===== config.mk =====
export PLATFORM = ihp-sg13g2
export DESIGN_NAME = cp0_param
export DESIGN_NICKNAME = d
export VERILOG_FILES = /design/src/rtl/cp0_param.sv
export SDC_FILE = /design/constraint.sdc
export NUM_CORES = 1
export LEC_CHECK = 0
export ABC_AREA = 1
export BUFFER_PORTS_ARGS = -buffer_cell sg13g2_buf_2
export CAP_MARGIN = 30
export CORE_UTILIZATION = 51
export CTS_CLUSTER_DIAMETER = 120
export DETAILED_ROUTE_END_ITERATION = 16
export PLACE_DENSITY = 0.83
export SLEW_MARGIN = 5
export SYNTH_ARGS = -nofsm -noshare
export SYNTH_HDL_FRONTEND = slang
export SYNTH_SLANG_ARGS = --single-unit

===== constraint.sdc =====
create_clock -name clk -period 1.8 [get_ports clk]
set_input_delay 0.18 -clock clk [delete_from_list [all_inputs] [get_ports clk]]
set_output_delay 0.18 -clock clk [all_outputs]
set_load 0.01 [all_outputs]

===== src/rtl/cp0_param.sv =====
// cp0_param: parametrised coprocessor 0 for the pipelined MIPS CPU (sits beside M stage).
// Holds SR(12), Cause(13), EPC(14) and PRId(15), and arbitrates interrupts against
// exceptions. Req is raised combinationally so the pipe can flush in the same cycle.
//
// Optional feature: define CP0_TIMER_EN to build the Count(9)/Compare(11) timer.
// Without it, regs 9/11 read 0 and ignore writes, and Cause.TI reads 0.
//
// Parameters
//   NUM_HWINT  number of external interrupt lines (1..6), mapped to IP[10+i]
//   PRID       read-only value of PRId
// Ports
//   clk, reset   clock / asynchronous active-high reset
//   WE, CP0Addr, CP0In   mtc0 write port (CP0Addr also selects the mfc0 read)
//   CP0Out       mfc0 read data (combinational)
//   VPC, BDIn    PC of victim instruction and its delay-slot flag
//   ExcCodeIn    exception code from pipe, 0 = none
//   HWInt        level-sensitive external interrupt lines
//   EXLClr       eret: clear SR.EXL
//   EPCOut       EPC for eret
//   Req          take exception/interrupt this cycle (combinational)
module cp0_param #(
  parameter int unsigned NUM_HWINT = 6,
  parameter logic [31:0] PRID      = 32'h0000_7A01
) (
  input  logic                 clk,
  input  logic                 reset,
  input  logic                 WE,
  input  logic [4:0]           CP0Addr,
  input  logic [31:0]          CP0In,
  output logic [31:0]          CP0Out,
  input  logic [31:0]          VPC,
  input  logic                 BDIn,
  input  logic [4:0]           ExcCodeIn,
  input  logic [NUM_HWINT-1:0] HWInt,
  input  logic                 EXLClr,
  output logic [31:0]          EPCOut,
  output logic                 Req
);

  // Implemented hardware IM/IP bits; IM[9:8] (software) are always writable.
  localparam logic [5:0] HW_MASK  = 6'((32'd1 << NUM_HWINT) - 32'd1);
  localparam logic [7:0] IM_WMASK = {HW_MASK, 2'b11};

  localparam logic [4:0] A_COUNT   = 5'd9;
  localparam logic [4:0] A_COMPARE = 5'd11;
  localparam logic [4:0] A_SR      = 5'd12;
  localparam logic [4:0] A_CAUSE   = 5'd13;
  localparam logic [4:0] A_EPC     = 5'd14;
  localparam logic [4:0] A_PRID    = 5'd15;

  function automatic logic [31:0] word_align(input logic [31:0] a);
    return a & 32'hFFFF_FFFC;
  endfunction

  // SR fields
  logic [7:0]  im_q, im_d;
  logic        exl_q, exl_d;
  logic        ie_q, ie_d;
  // Cause fields
  logic        bd_q, bd_d;
  logic [4:0]  exc_q, exc_d;
  logic [5:0]  hwip_q, hwip_d;
  logic [1:0]  swip_q, swip_d;
  // EPC
  logic [31:0] epc_q, epc_d;

  logic        ti;
  logic [5:0]  hw6;
  logic [7:0]  pend;
  logic        int_req;
  logic        exc_req;
  logic        wr;

  // Arbitration: live HWInt (not the registered IP copy) so Req has zero latency.
  always_comb begin
    hw6     = 6'(HWInt);
    pend    = {hw6, swip_q};
    pend[7] = hw6[5] | ti;
    int_req = (|(pend & im_q)) & ~exl_q & ie_q;
    exc_req = (ExcCodeIn != 5'd0) & ~exl_q;
    Req     = int_req | exc_req;
    // A taken exception/interrupt drops any concurrent mtc0.
    wr      = WE & ~Req;
  end

  always_comb begin
    im_d   = im_q;
    exl_d  = exl_q;
    ie_d   = ie_q;
    bd_d   = bd_q;
    exc_d  = exc_q;
    hwip_d = hw6;
    swip_d = swip_q;
    epc_d  = epc_q;
    if (Req) begin
      // EXL stays set even if eret arrives in the same cycle.
      exl_d = 1'b1;
      bd_d  = BDIn;
      exc_d = int_req ? 5'd0 : ExcCodeIn;
      epc_d = word_align(BDIn ? (VPC - 32'd4) : VPC);
    end else begin
      if (wr && CP0Addr == A_SR) begin
        im_d  = CP0In[15:8] & IM_WMASK;
        exl_d = CP0In[1];
        ie_d  = CP0In[0];
      end
      // eret wins over the EXL bit of a concurrent SR write.
      if (EXLClr) begin
        exl_d = 1'b0;
      end
      if (wr && CP0Addr == A_CAUSE) begin
        swip_d = CP0In[9:8];
      end
      if (wr && CP0Addr == A_EPC) begin
        epc_d = word_align(CP0In);
      end
    end
  end

  always_ff @(posedge clk or posedge reset) begin
    if (reset) begin
      im_q   <= 8'h00;
      exl_q  <= 1'b0;
      ie_q   <= 1'b0;
      bd_q   <= 1'b0;
      exc_q  <= 5'd0;
      hwip_q <= 6'd0;
      swip_q <= 2'd0;
      epc_q  <= 32'h0;
    end else begin
      im_q   <= im_d;
      exl_q  <= exl_d;
      ie_q   <= ie_d;
      bd_q   <= bd_d;
      exc_q  <= exc_d;
      hwip_q <= hwip_d;
      swip_q <= swip_d;
      epc_q  <= epc_d;
    end
  end

`ifdef CP0_TIMER_EN
  logic [31:0] count_q, count_d;
  logic [31:0] compare_q, compare_d;
  logic        ti_q, ti_d;

  assign ti = ti_q;

  always_comb begin
    count_d   = count_q + 32'd1;
    compare_d = compare_q;
    // TI is sticky; only a Compare write clears it, and that write also masks
    // a match in the same cycle.
    ti_d      = ti_q | (count_q == compare_q);
    if (wr && CP0Addr == A_COUNT) begin
      count_d = CP0In;
    end
    if (wr && CP0Addr == A_COMPARE) begin
      compare_d = CP0In;
      ti_d      = 1'b0;
    end
  end

  always_ff @(posedge clk or posedge reset) begin
    if (reset) begin
      count_q   <= 32'h0;
      compare_q <= 32'h0;
      ti_q      <= 1'b0;
    end else begin
      count_q   <= count_d;
      compare_q <= compare_d;
      ti_q      <= ti_d;
    end
  end
`else
  assign ti = 1'b0;
`endif

  always_comb begin
    case (CP0Addr)
      A_SR:      CP0Out = {16'h0, im_q, 6'h0, exl_q, ie_q};
      A_CAUSE:   CP0Out = {bd_q, ti, 14'h0, hwip_q, swip_q, 1'b0, exc_q, 2'b00};
      A_EPC:     CP0Out = epc_q;
      A_PRID:    CP0Out = PRID;
`ifdef CP0_TIMER_EN
      A_COUNT:   CP0Out = count_q;
      A_COMPARE: CP0Out = compare_q;
`endif
      default:   CP0Out = 32'h0;
    endcase
  end

  assign EPCOut = epc_q;

endmodule

# Word level (Yosys, flattened, before mapping)
# Cells that the tools add are included.
# op_classes
eq_ne	4
addsub	1
reduce_logical	9
n_bitwise	8
muxes	8
# ops
cell	n
case mux 32 bit (4 select lines)	1
two-way mux 32 bit	3
subtractor 32 x 3 -> 32 bit (second input constant)	1
== test 5 x 4 -> 1 bit (second input constant)	4
AND 8 bit	1
OR reduction 8 bit	1
two-way mux 5 bit	1
nonzero test 5 bit	1
AND 1 bit	4
AND reduction 2 bit	2
logical AND 1 bit	3
two-way mux 1 bit	3
nonzero test 3 bit	1
NOT 1 bit	2
nonzero test 2 bit	1
OR 1 bit	1
# totals
word_cells	38
register_bits	56
out_inout_bits	65
in_bits	85

# Logic depth before layout (Yosys ltp)
# Gate-level depths: netlist (run 1).
# logic_depth
depth_word	11
depth_mapped	11
ltp_nobuf	11

# Least setup slack after synthesis (run 1)
# OpenSTA, ideal clock, no wires.
# synth_path
path_kind	input-to-reg
startpoint	input VPC[2]
endpoint	register epc_q[31], in the netlist EPCOut[31]
cell_stages	10
n_path_buf	0
required_time_ns	1.682
setup_ns	0.118
setup_slack_ns	0.597
t_arrival_ns	1.085
cell_sequence	nor3_2 > nand2_2 > inv_4 > nand4_1 > nor3_2 > nand3_1 > nand2_1 > nand2_1 > nand2_2 > nand2_2
# synth_via
elab_chain_cells	3
# synth_lines
item	line	rtl
start: declaration	31	input logic [31:0] VPC,
subtractor 32 x 3 -> 32 bit	100	epc_d = word_align(BDIn ? (VPC - 32'd4) : VPC);
two-way mux 32 bit	100	
two-way mux 32 bit	95	if (Req) begin
end signal: assignment	138	epc_q <= epc_d;
end: declaration	65	logic [31:0] epc_q, epc_d;
# No other way between the ends.
# A chain may end at the register's enable or synchronous reset.

# Worst setup path after layout (run 1)
# layout_path
startpoint	register im_q[5]
endpoint	output Req
# layout_via
elab_chain_cells	5
# layout_lines
item	line	rtl
start: declaration	56	logic [7:0] im_q, im_d;
start signal: assignment	131	im_q <= im_d;
AND 8 bit	79	int_req = (|(pend & im_q)) & ~exl_q & ie_q;
OR reduction 8 bit	79	
AND 1 bit (2 in series)	79	
OR 1 bit	81	Req = int_req | exc_req;
end: declaration	37	output logic Req
# No other way between the ends.

==> results_dict.tcl, run 1 <==
set metrics [dict create \
    status "finished, final reports clean" \
    die_h_um 144.4 \
    vias 3669 \
    grt_use_total_pct 10.40 \
    n_antenna_cell 0 \
    gp_congestion 0.5758 \
    postCtsSetupBuffers 0 \
    critPathArrivalTime_ns 1.48 \
    synthMuxAreaShare_pct 0 \
    critPathMaxFanout 8 \
    crit_path_start_kind "flip-flop" \
    syn-cell-area_um2 6107 \
    portBuffers 145 \
    relSlewSlack_pct 86.35 \
    rsz0062_at_grt "no" \
    gr-usage-metal4_pct 0.08764 \
    fin_ws_ns 0.1399 \
    synth_xor_area_share_pct 0.9508 \
    fp.dieW_um 144.4 \
    ys_top_cells_by_count "71 x nand2_1, 64 x inv_1, 62 x o21ai_1, 54 x dfrbpq_1, 44 x nor2_1" \
    h-tree-depth 3 \
    finalSetupViolations 0 \
    synth.top_cells.by_area "dfrbpq_1 43%, o21ai_1 9.2%, nand2_1 8.4%, inv_1 5.7%, nor2_1 5.2%" \
    start_util_pct 52.96 \
    avgSynthCellArea_um2 13.13 \
    peakVddDrop_uv 6231 \
    yosysSeqAreaShare_pct 43.32 \
    holdCritPathClass "in2reg" \
    worstPathRequired_ns 1.62 \
    fmax_ghz 0.6024 \
    reg2reg_setup_slack_ns 0.31 \
    slew_violations 0 \
    hpwl_um 13380 \
    cts-buffers-inserted 9 \
    power_density_nw_per_um2 602.0 \
    nFillCells 630 \
    ys_warn_count 1 \
    timing.final.crit_share_pct 92.23 \
    wl_per_cell_um 25.01 \
    overflow 0 \
    grt_max_degree 9 \
    drive_gt1_share_pct 26.63 \
    num_io_pins 150 \
    synth.distinct_cells 31 \
    yosys.area.top_type "dfrbpq_1" \
    cts.clk_slew.worst_paths_ns 0.05 \
    clock_path_buffers 2 \
    ys_ff_latch 54 \
    max-cap-violations 0 \
    post_dp_cell_area_um2 7555 \
    finalHoldViolCount 0 \
    root_buffer "buf_4" \
    finalWirelength_um 16160 \
    leakagePower_nw 276.8 \
    dr.pass1.iters 4 \
    antenna_left 0 \
    period_needed_ns 1.660 \
    cp-end-kind "output pin" \
    synth-main-ff-cell "dfrbpq_1" \
    path_class "reg2out" \
    r2r_cells 11 \
    synth_most_common_cell "nand2_1" \
    cts_tree "done" \
    via_per_inst 5.680 \
    antenna_found_initial 0 \
    final_nets 731 \
    fp.dieArea_um2 20860 \
    synthCells 465 \
    seqCellArea_um2 2645 \
    fin_skew_ns 0.009411 \
    worst_pin_slew_ns 0.3422 \
    place_ws_ns 0.1646 \
    areaGrowthSynthToFinish_pct 26.20 \
    synth-simple-area-share_pct 27.84 \
    synth_compound_area_share_pct 18.47 \
    multiInputGateArea_um2 2890 \
    drc_errors 0 \
    synth_top_area_share_pct 43.32 \
    startpoint "im_q[5]" \
    drv_fanout 0 \
    grt_pass1_wl_um 24570 \
    rows 28 \
    post-route-util_pct 66.83 \
    fin_setup_tns_ns 0 \
    initialDrtViolationCount 309 \
    cp-endpoint "Req" \
    design.core.area_um2 11530 \
    cts_sinks 54 \
    grt_util_metal3_pct 16.94 \
    grt_pass1_vias 3747 \
    fin_area_um2 7708 \
    synth_comb_area_leader "simple AND/OR/NAND/NOR gates" \
    taps 0 \
    gr-usage-metal2_pct 25.59 \
    clk_latency_ns 0.24 \
    timing.rr.start "im_q[5]" \
    top_usage_layer "Metal2" \
    rr_endpoint "im_q[2]" \
]
registers in the layout, summed over array words and instances (netlist names):
name / count
EPCOut: 30
bd_q: 1
exc_q: 5
exl_q: 1
hwip_q: 6
ie_q: 1
im_q: 8
swip_q: 2
placed cells by master (no fill, tap or decap):
cell | netlist | routed
a21o_1 | 8 | 8
a21oi_1 | 32 | 32
a221oi_1 | 3 | 3
a22oi_1 | 12 | 12
and2_1 | 3 | 3
buf_1 | 7 | 40
buf_2 | 8 | 147
buf_4 | 3 | 10
dfrbpq_1 | 54 | 54
inv_1 | 64 | 66
inv_2 | 1 | 1
inv_4 | 2 | 2
nand2_1 | 71 | 70
nand2_2 | 3 | 4
nand2b_1 | 10 | 10
nand2b_2 | 1 | 1
nand3_1 | 26 | 26
nand3b_1 | 1 | 1
nand4_1 | 5 | 5
nor2_1 | 44 | 44
nor2_2 | 3 | 3
nor2b_1 | 20 | 20
nor2b_2 | 1 | 1
nor3_1 | 7 | 7
nor3_2 | 3 | 3
nor4_1 | 4 | 4
o21ai_1 | 62 | 62
or4_1 | 1 | 1
tielo | 1 | 2
xnor2_1 | 4 | 4
worst min-delay path by stage:
stage	cells after the start	start	to	slack [ns]
final	1	HWInt[1]	hwip_q[1]	0.04
after global routing	1	HWInt[0]	hwip_q[0]	0.009
after CTS	1	HWInt[0]	hwip_q[0]	0.03
after detailed placement	1	HWInt[5]	hwip_q[5]	0.28
after global placement	1	HWInt[1]	hwip_q[1]	0.28
after floorplan	0	HWInt[0]	hwip_q[0]	0.21
where the power goes:
| group | total, mW | switching [mW] | internal, mW |
|---|---|---|---|
| Clock | 0.449 | 0.261 | 0.188 |
| Combinational | 1.64 | 0.929 | 0.710 |
| Sequential | 2.55 | 0.218 | 2.33 |
| Total | 4.64 | 1.41 | 3.23 |
stage by stage:
stage	power (mW)	hold WS (ns)	cells
2_1_floorplan	3.537	0.2122	466
3_3_place_gp	4.132	0.2775	635
3_5_place_dp	4.195	0.2796	635
4_1_cts	4.648	0.02795	646
5_1_grt	4.922	0.009239	646
6_report	4.640	0.03853	646
logic make-up (layout without fill, tap and decap cells):
| group | Yosys count | in the layout |
|---|---|---|
| and+or+nand+nor | 203 | 203 |
| AOI/OAI and AO/OA | 117 | 117 |
| buffers and inverters | 86 | 266 |
| DFF | 54 | 54 |
| xor gates and xnor gates | 4 | 4 |
| other | 1 | 2 |
critical path: stages, from the launching register on:
cell and delay, ns:
dfrbpq_1 0.20, nand2_1 0.04, nand2_1 0.06, a221oi_1 0.12, nand2_1 0.08, nand2_1 0.08
nand2_2 0.14, buf_4 0.15, buf_1 0.14, buf_1 0.13, buf_2 0.10
routing by layer:
| layer | wire (um) | vias to the layer above | share of wire [%] |
|---|---|---|---|
| Metal3 | 7499 | 87 | 46 |
| Metal2 | 8072 | 1655 | 50 |
| Metal1 | - | 1927 | - |
| Metal5 | 0 | - | 0 |
| Metal4 | 588 | 0 | 3.6 |
final cells by class:
cell class | count | area share, %
tie cells | 2 | 0.1883
repair buffers | 188 | 21.26
multi-input cells | 324 | 37.50
clock buffers | 9 | 1.695
inverters | 67 | 4.896
flip-flops and latches | 54 | 34.32
clock inverters | 2 | 0.1412
repair_timing:
action / 4_1_cts / 5_1_grt
resized for setup: 1 / 2
hold buffers: 0 / 0
endpoints found under the setup margin: 1 / 1
No activity file was read; power rests on OpenSTA's default activity.
==> run 2: changes to the inputs <==
--- a/config.mk
+++ b/config.mk
@@ -11,7 +11,9 @@
 export CORE_UTILIZATION = 51
 export CTS_CLUSTER_DIAMETER = 120
 export DETAILED_ROUTE_END_ITERATION = 16
-export PLACE_DENSITY = 0.83
+export HOLD_SLACK_MARGIN = 0.02
+export MAX_ROUTING_LAYER = Metal4
+export PLACE_DENSITY = 0.87
 export SLEW_MARGIN = 5
 export SYNTH_ARGS = -nofsm -noshare
 export SYNTH_HDL_FRONTEND = slang
==> run 2 against run 1 <==
Utilization increased by 0.90 points. Sequential share of layout area shrank 0.45 points. Via count grew 2.0%. Maximum frequency increased by 4.3%. First-iteration DRC count fell by 13%. Routed wire length up 1.2%. Largest cell class unchanged. Global-route usage is 4.1 points higher. Total power barely moved. Clock-buffer cell count did not move. Clock skew hardly changed.
==> results_dict.tcl, run 2 (same netlist as run 1, synthesis figures left out) <==
set metrics [dict create \
    hold_start "CP0In[0]" \
    period_needed_ns 1.591 \
    dr.pass1.iters 4 \
    layout_common_cells "150 x buf_2, 70 x nand2_1, 66 x inv_1" \
    overflow 0 \
    die_h_um 144.4 \
    start_util_pct 52.96 \
    layoutNonFillerInstCount 653 \
    place_inst 636 \
    reg2reg_setup_slack_ns 0.28 \
    finalSetupViolations 0 \
    cp-end-kind "output pin" \
    grt_pass1_vias 3828 \
    vias 3742 \
    initialDrtViolationCount 268 \
    rows 28 \
    grt_pass1_wl_um 24710 \
    rr_endpoint "im_q[6]" \
    relSlewSlack_pct 86.67 \
    worst_pin_slew_ns 0.3342 \
    final_common_cell "buf_2" \
    fp.dieW_um 144.4 \
    via_per_inst 5.730 \
    peakVddDrop_uv 7968 \
    taps 0 \
    finalWirelength_um 16350 \
    h-tree-depth 3 \
    finalHoldViolCount 0 \
    path_class "reg2out" \
    slew_violations 0 \
    holdCritPathClass "in2reg" \
    gp_congestion 0.7648 \
    rsz0062_at_grt "no" \
    cts_tree "done" \
    cts.clk_slew.worst_paths_ns 0.05 \
    final_nets 738 \
    largest_reg_flops 30 \
    cts_sinks 54 \
    hpwl_um 13730 \
    postCtsSetupBuffers 0 \
    num_io_pins 150 \
    root_buffer "buf_4" \
    leakagePower_nw 272.2 \
    design.core.area_um2 11530 \
    fmax_ghz 0.6285 \
    worstPathRequired_ns 1.62 \
    fin_skew_ns 0.009342 \
    critPathMaxFanout 7 \
    critPathArrivalTime_ns 1.41 \
    min_to "ie_q" \
    timing.rr.start "im_q[7]" \
    fp.dieArea_um2 20860 \
    drv_fanout 0 \
    startpoint "im_q[7]" \
    fin_setup_tns_ns 0 \
    clock_path_buffers 2 \
    wl_per_cell_um 25.03 \
    timing.final.crit_share_pct 88.39 \
    status "finished, final reports clean" \
    antenna_left 0 \
    grt_max_degree 9 \
    power_density_nw_per_um2 594.1 \
    whs_path_depth 3 \
    drc_errors 0 \
    crit_path_start_kind "flip-flop" \
    antenna_found_initial 0 \
    drive_gt1_share_pct 26.65 \
    n_antenna_cell 0 \
    max-cap-violations 0 \
    areaGrowthSynthToFinish_pct 27.90 \
    grt_use_total_pct 14.54 \
    cts-buffers-inserted 9 \
    r2r_cells 10 \
    clk_latency_ns 0.24 \
    portBuffers 145 \
]
[run 2: cell types whose count changed in the layout (fill, tap and decap cells not counted)]
cell           change
buf_2              +3
buf_1              -1
dlygate4sd3_1      +6
buf_4              -1
[run 2: layer usage]
layer / GRT usage (%) / up-vias / wire length (um)
Metal4: 0.3506 / 0 / 710
Metal5: - / - / 0
Metal2: 25.74 / 1702 / 8184
Metal1: - / 1933 / -
Metal3: 16.80 / 107 / 7451
[run 2: area by class of cell]
type	count	area, um2
clock buffer	9	130.6
clock inverter	2	10.89
fill	637	3721
inverter	67	377.4
multi-input combinational	324	2890
sequential	54	2645
tie	2	14.52
timing repair buffer	195	1742
[run 2: power by group]
| part | switching [mW] | total, mW | internal (mW) |
|---|---|---|---|
| combinational | 0.924 | 1.64 | 0.713 |
| sequential | 0.223 | 2.56 | 2.33 |
| clock | 0.259 | 0.447 | 0.188 |
[run 2: worst max path at each step]
stage | to | cells after the start
global placement | im_q[7] | 11
CTS | Req | 9
finish | Req | 9
floorplan | EPCOut[10] | 1
detailed placement | im_q[7] | 11
global route | Req | 9
[run 2: through the flow]
stage | utilization [%] | power [mW] | hold WS [ns] | setup WS, ns | cell area, um2
finish | 67.73 | 4.641 | 0.1093 | 0.2090 | 7811
global route | 67.73 | 4.925 | 0.08890 | 0.04244 | 7811
global placement | 65.62 | 4.124 | 0.2775 | 0.1567 | 7568
detailed placement | 65.62 | 4.198 | 0.2793 | 0.1168 | 7568
floorplan | - | 3.537 | 0.2122 | 0.4664 | 6115
CTS | 66.99 | 4.642 | 0.02415 | 0.09776 | 7726
[run 2: worst max-delay path, stage by stage (launching register included)]
cell,delay (ns)
dfrbpq_1,0.20
nand2_1,0.05
nand2_1,0.06
a221oi_1,0.13
nand2_1,0.09
nand2_1,0.08
nand2_2,0.14
buf_1,0.17
buf_1,0.15
buf_2,0.11
[run 2: repair_timing]
| item | CTS | global route |
|---|---|---|
| setup endpoints to repair | 0 | 3 |
| resized for setup | 0 | 1 |
| endpoints found under the hold margin | 1 | 5 |
| hold buffers | 1 | 5 |
==> run 3: changes to the inputs <==
--- a/config.mk
+++ b/config.mk
@@ -14,6 +14,7 @@
 export HOLD_SLACK_MARGIN = 0.02
 export MAX_ROUTING_LAYER = Metal4
 export PLACE_DENSITY = 0.87
+export RECOVER_POWER = 100
 export SLEW_MARGIN = 5
 export SYNTH_ARGS = -nofsm -noshare
 export SYNTH_HDL_FRONTEND = slang
==> run 3 against run 2 <==
Cell count did not move. Sequential share of layout area increased by 0.60 points. Register-to-register slack got worse by 0.03 ns. Total power is 1.9% lower. Non-clock buffer count did not move. Clock skew hardly changed. Critical path depth stayed put. Global-route usage is the same. Hold slack about the same. Largest power group unchanged.
==> results_dict.tcl, run 3 (same netlist as run 1, synthesis figures left out) <==
set metrics [dict create \
    critPathMaxFanout 7 \
    die_h_um 144.4 \
    largest_reg_flops 30 \
    grt_pass1_wl_um 24710 \
    grt_pass1_vias 3828 \
    cts-buffers-inserted 9 \
    portBuffers 145 \
    layout_common_cells "111 x buf_1, 78 x buf_2, 70 x nand2_1" \
    drive_gt1_share_pct 15.31 \
    timing.final.crit_share_pct 87.78 \
    dr.pass1.iters 4 \
    p_comb_share_pct 34.1 \
    crit_path_cell_trace "nand2_1, nand2_1, a221oi_1, nand2_1, nand2_1, nand2_2, buf_1, buf_1, buf_1" \
    taps 0 \
    status "finished, final reports clean" \
    n_antenna_cell 0 \
    areaGrowthSynthToFinish_pct 25.67 \
    power_density_nw_per_um2 593.2 \
    finalHoldViolCount 0 \
    cts_sinks 54 \
    h-tree-depth 3 \
    startpoint "im_q[5]" \
    grt_use_total_pct 14.54 \
    r2r_cells 11 \
    design.core.area_um2 11530 \
    place_ws_ns 0.1168 \
    fin_ws_ns 0.2199 \
    gp_congestion 0.7648 \
    rows 28 \
    vias 3763 \
    seq_power_share_pct 56.1 \
    drc_errors 0 \
    finalWirelength_um 16320 \
    peakVddDrop_uv 8113 \
    num_io_pins 150 \
    slew_violations 0 \
    antenna_found_initial 0 \
    period_needed_ns 1.580 \
    fin_skew_ns 0.009052 \
    slowest_delay_ns 0.20 \
    nFillCells 663 \
    worst_pin_slew_ns 0.3279 \
    cts_tree "done" \
    initialDrtViolationCount 223 \
    path_class "reg2out" \
    drv_fanout 0 \
    power_mw 4.553 \
    timing.rr.start "im_q[5]" \
    grt_max_degree 9 \
    cp-endpoint "Req" \
    rsz0062_at_grt "no" \
    p_switching_mw 1.399 \
    cts.clk_slew.worst_paths_ns 0.05 \
    power.internal_mw 3.154 \
    reg2reg_setup_slack_ns 0.25 \
    max-cap-violations 0 \
    cp_common_cell "nand2_1" \
    finalSetupViolations 0 \
    cp-end-kind "output pin" \
    holdCritPathClass "in2reg" \
    relSlewSlack_pct 86.92 \
    power.share.clock_pct 9.8 \
    clock_path_buffers 2 \
    postCtsSetupBuffers 0 \
    wl_per_cell_um 24.99 \
    start_util_pct 52.96 \
    critPathArrivalTime_ns 1.40 \
    via_per_inst 5.763 \
    antenna_left 0 \
    final_common_cell "buf_1" \
    fp.dieArea_um2 20860 \
    crit_path_start_kind "flip-flop" \
    fmax_ghz 0.6329 \
    post-route-util_pct 66.55 \
    crit_slowest_cell "dfrbpq_1" \
    switching_share_pct 30.73 \
    clk_latency_ns 0.24 \
    fin_setup_tns_ns 0 \
    final_nets 738 \
    fp.dieW_um 144.4 \
    overflow 0 \
    rr_endpoint "EPCOut[5]" \
    root_buffer "buf_4" \
    hpwl_um 13730 \
    leakagePower_nw 271.5 \
    worstPathRequired_ns 1.62 \
]
-- run 3: cell types whose count changed in the layout (fill, tap and decap cells not counted) --
cell / change
inv_1: +1
inv_2: -1
buf_2: -72
buf_1: +72
nor2_1: +1
nor2_2: -1
-- run 3: metal layers --
metal   up-vias  wire length [um]  global-route usage [%]  part of all wire, %
Metal5        -                 0                       -                    0
Metal2     1721              7967                   25.74                   49
Metal1     1938                 -                       -                    -
Metal4        0               816                  0.3506                  5.0
Metal3      104              7537                   16.80                   46
-- run 3: through the flow --
stage,std cells,hold slack (ns),cell area (um2)
global route,653,0.08890,7675
CTS,648,0.02415,7726
floorplan,466,0.2122,6115
detailed placement,636,0.2793,7568
finish,653,0.1090,7675
global placement,636,0.2775,7568
-- run 3: timing repair --
action,in CTS,in global routing
endpoints found under the setup margin,0,3
hold buffers,1,5
endpoints found under the hold margin,1,5
gates resized for setup,0,1
-- run 3: power by group through the flow --
stage | sequential (mW) | combinational, mW | clock [mW]
2_1_floorplan | 2.58 | 0.955 | 0
6_report | 2.56 | 1.55 | 0.445
3_5_place_dp | 2.57 | 1.63 | 0
3_3_place_gp | 2.56 | 1.57 | 0
5_1_grt | 2.60 | 1.74 | 0.501
4_1_cts | 2.56 | 1.63 | 0.456
-- run 3: worst max-delay path: cells and delay by family (launching register included) --
family          cells  cell delay, ns
buf+inv             3            0.43
compound gates      1            0.13
simple gates        5            0.40
flops               1            0.20
-- run 3: worst min-delay path by stage --
stage               startpoint   endpoint  slack, ns  depth (start not counted)
floorplan             HWInt[0]  hwip_q[0]       0.21                          0
global placement      HWInt[1]  hwip_q[1]       0.28                          1
detailed placement    HWInt[4]  hwip_q[4]       0.28                          1
CTS                   HWInt[2]  hwip_q[2]       0.02                          1
global route          CP0In[0]       ie_q       0.09                          3
finish                CP0In[0]       ie_q       0.11                          3
-- run 3: final cells by class --
| type | count | area (um2) | area share [%] |
|---|---|---|---|
| flip-flops and latches | 54 | 2645 | 34.47 |
| tie cells | 2 | 14.52 | 0.1891 |
| clock buffers | 9 | 130.6 | 1.702 |
| clock inverters | 2 | 10.89 | 0.1418 |
| repair buffers | 195 | 1611 | 20.99 |
| multi-input cells | 324 | 2887 | 37.61 |
| inverters | 67 | 375.6 | 4.894 |
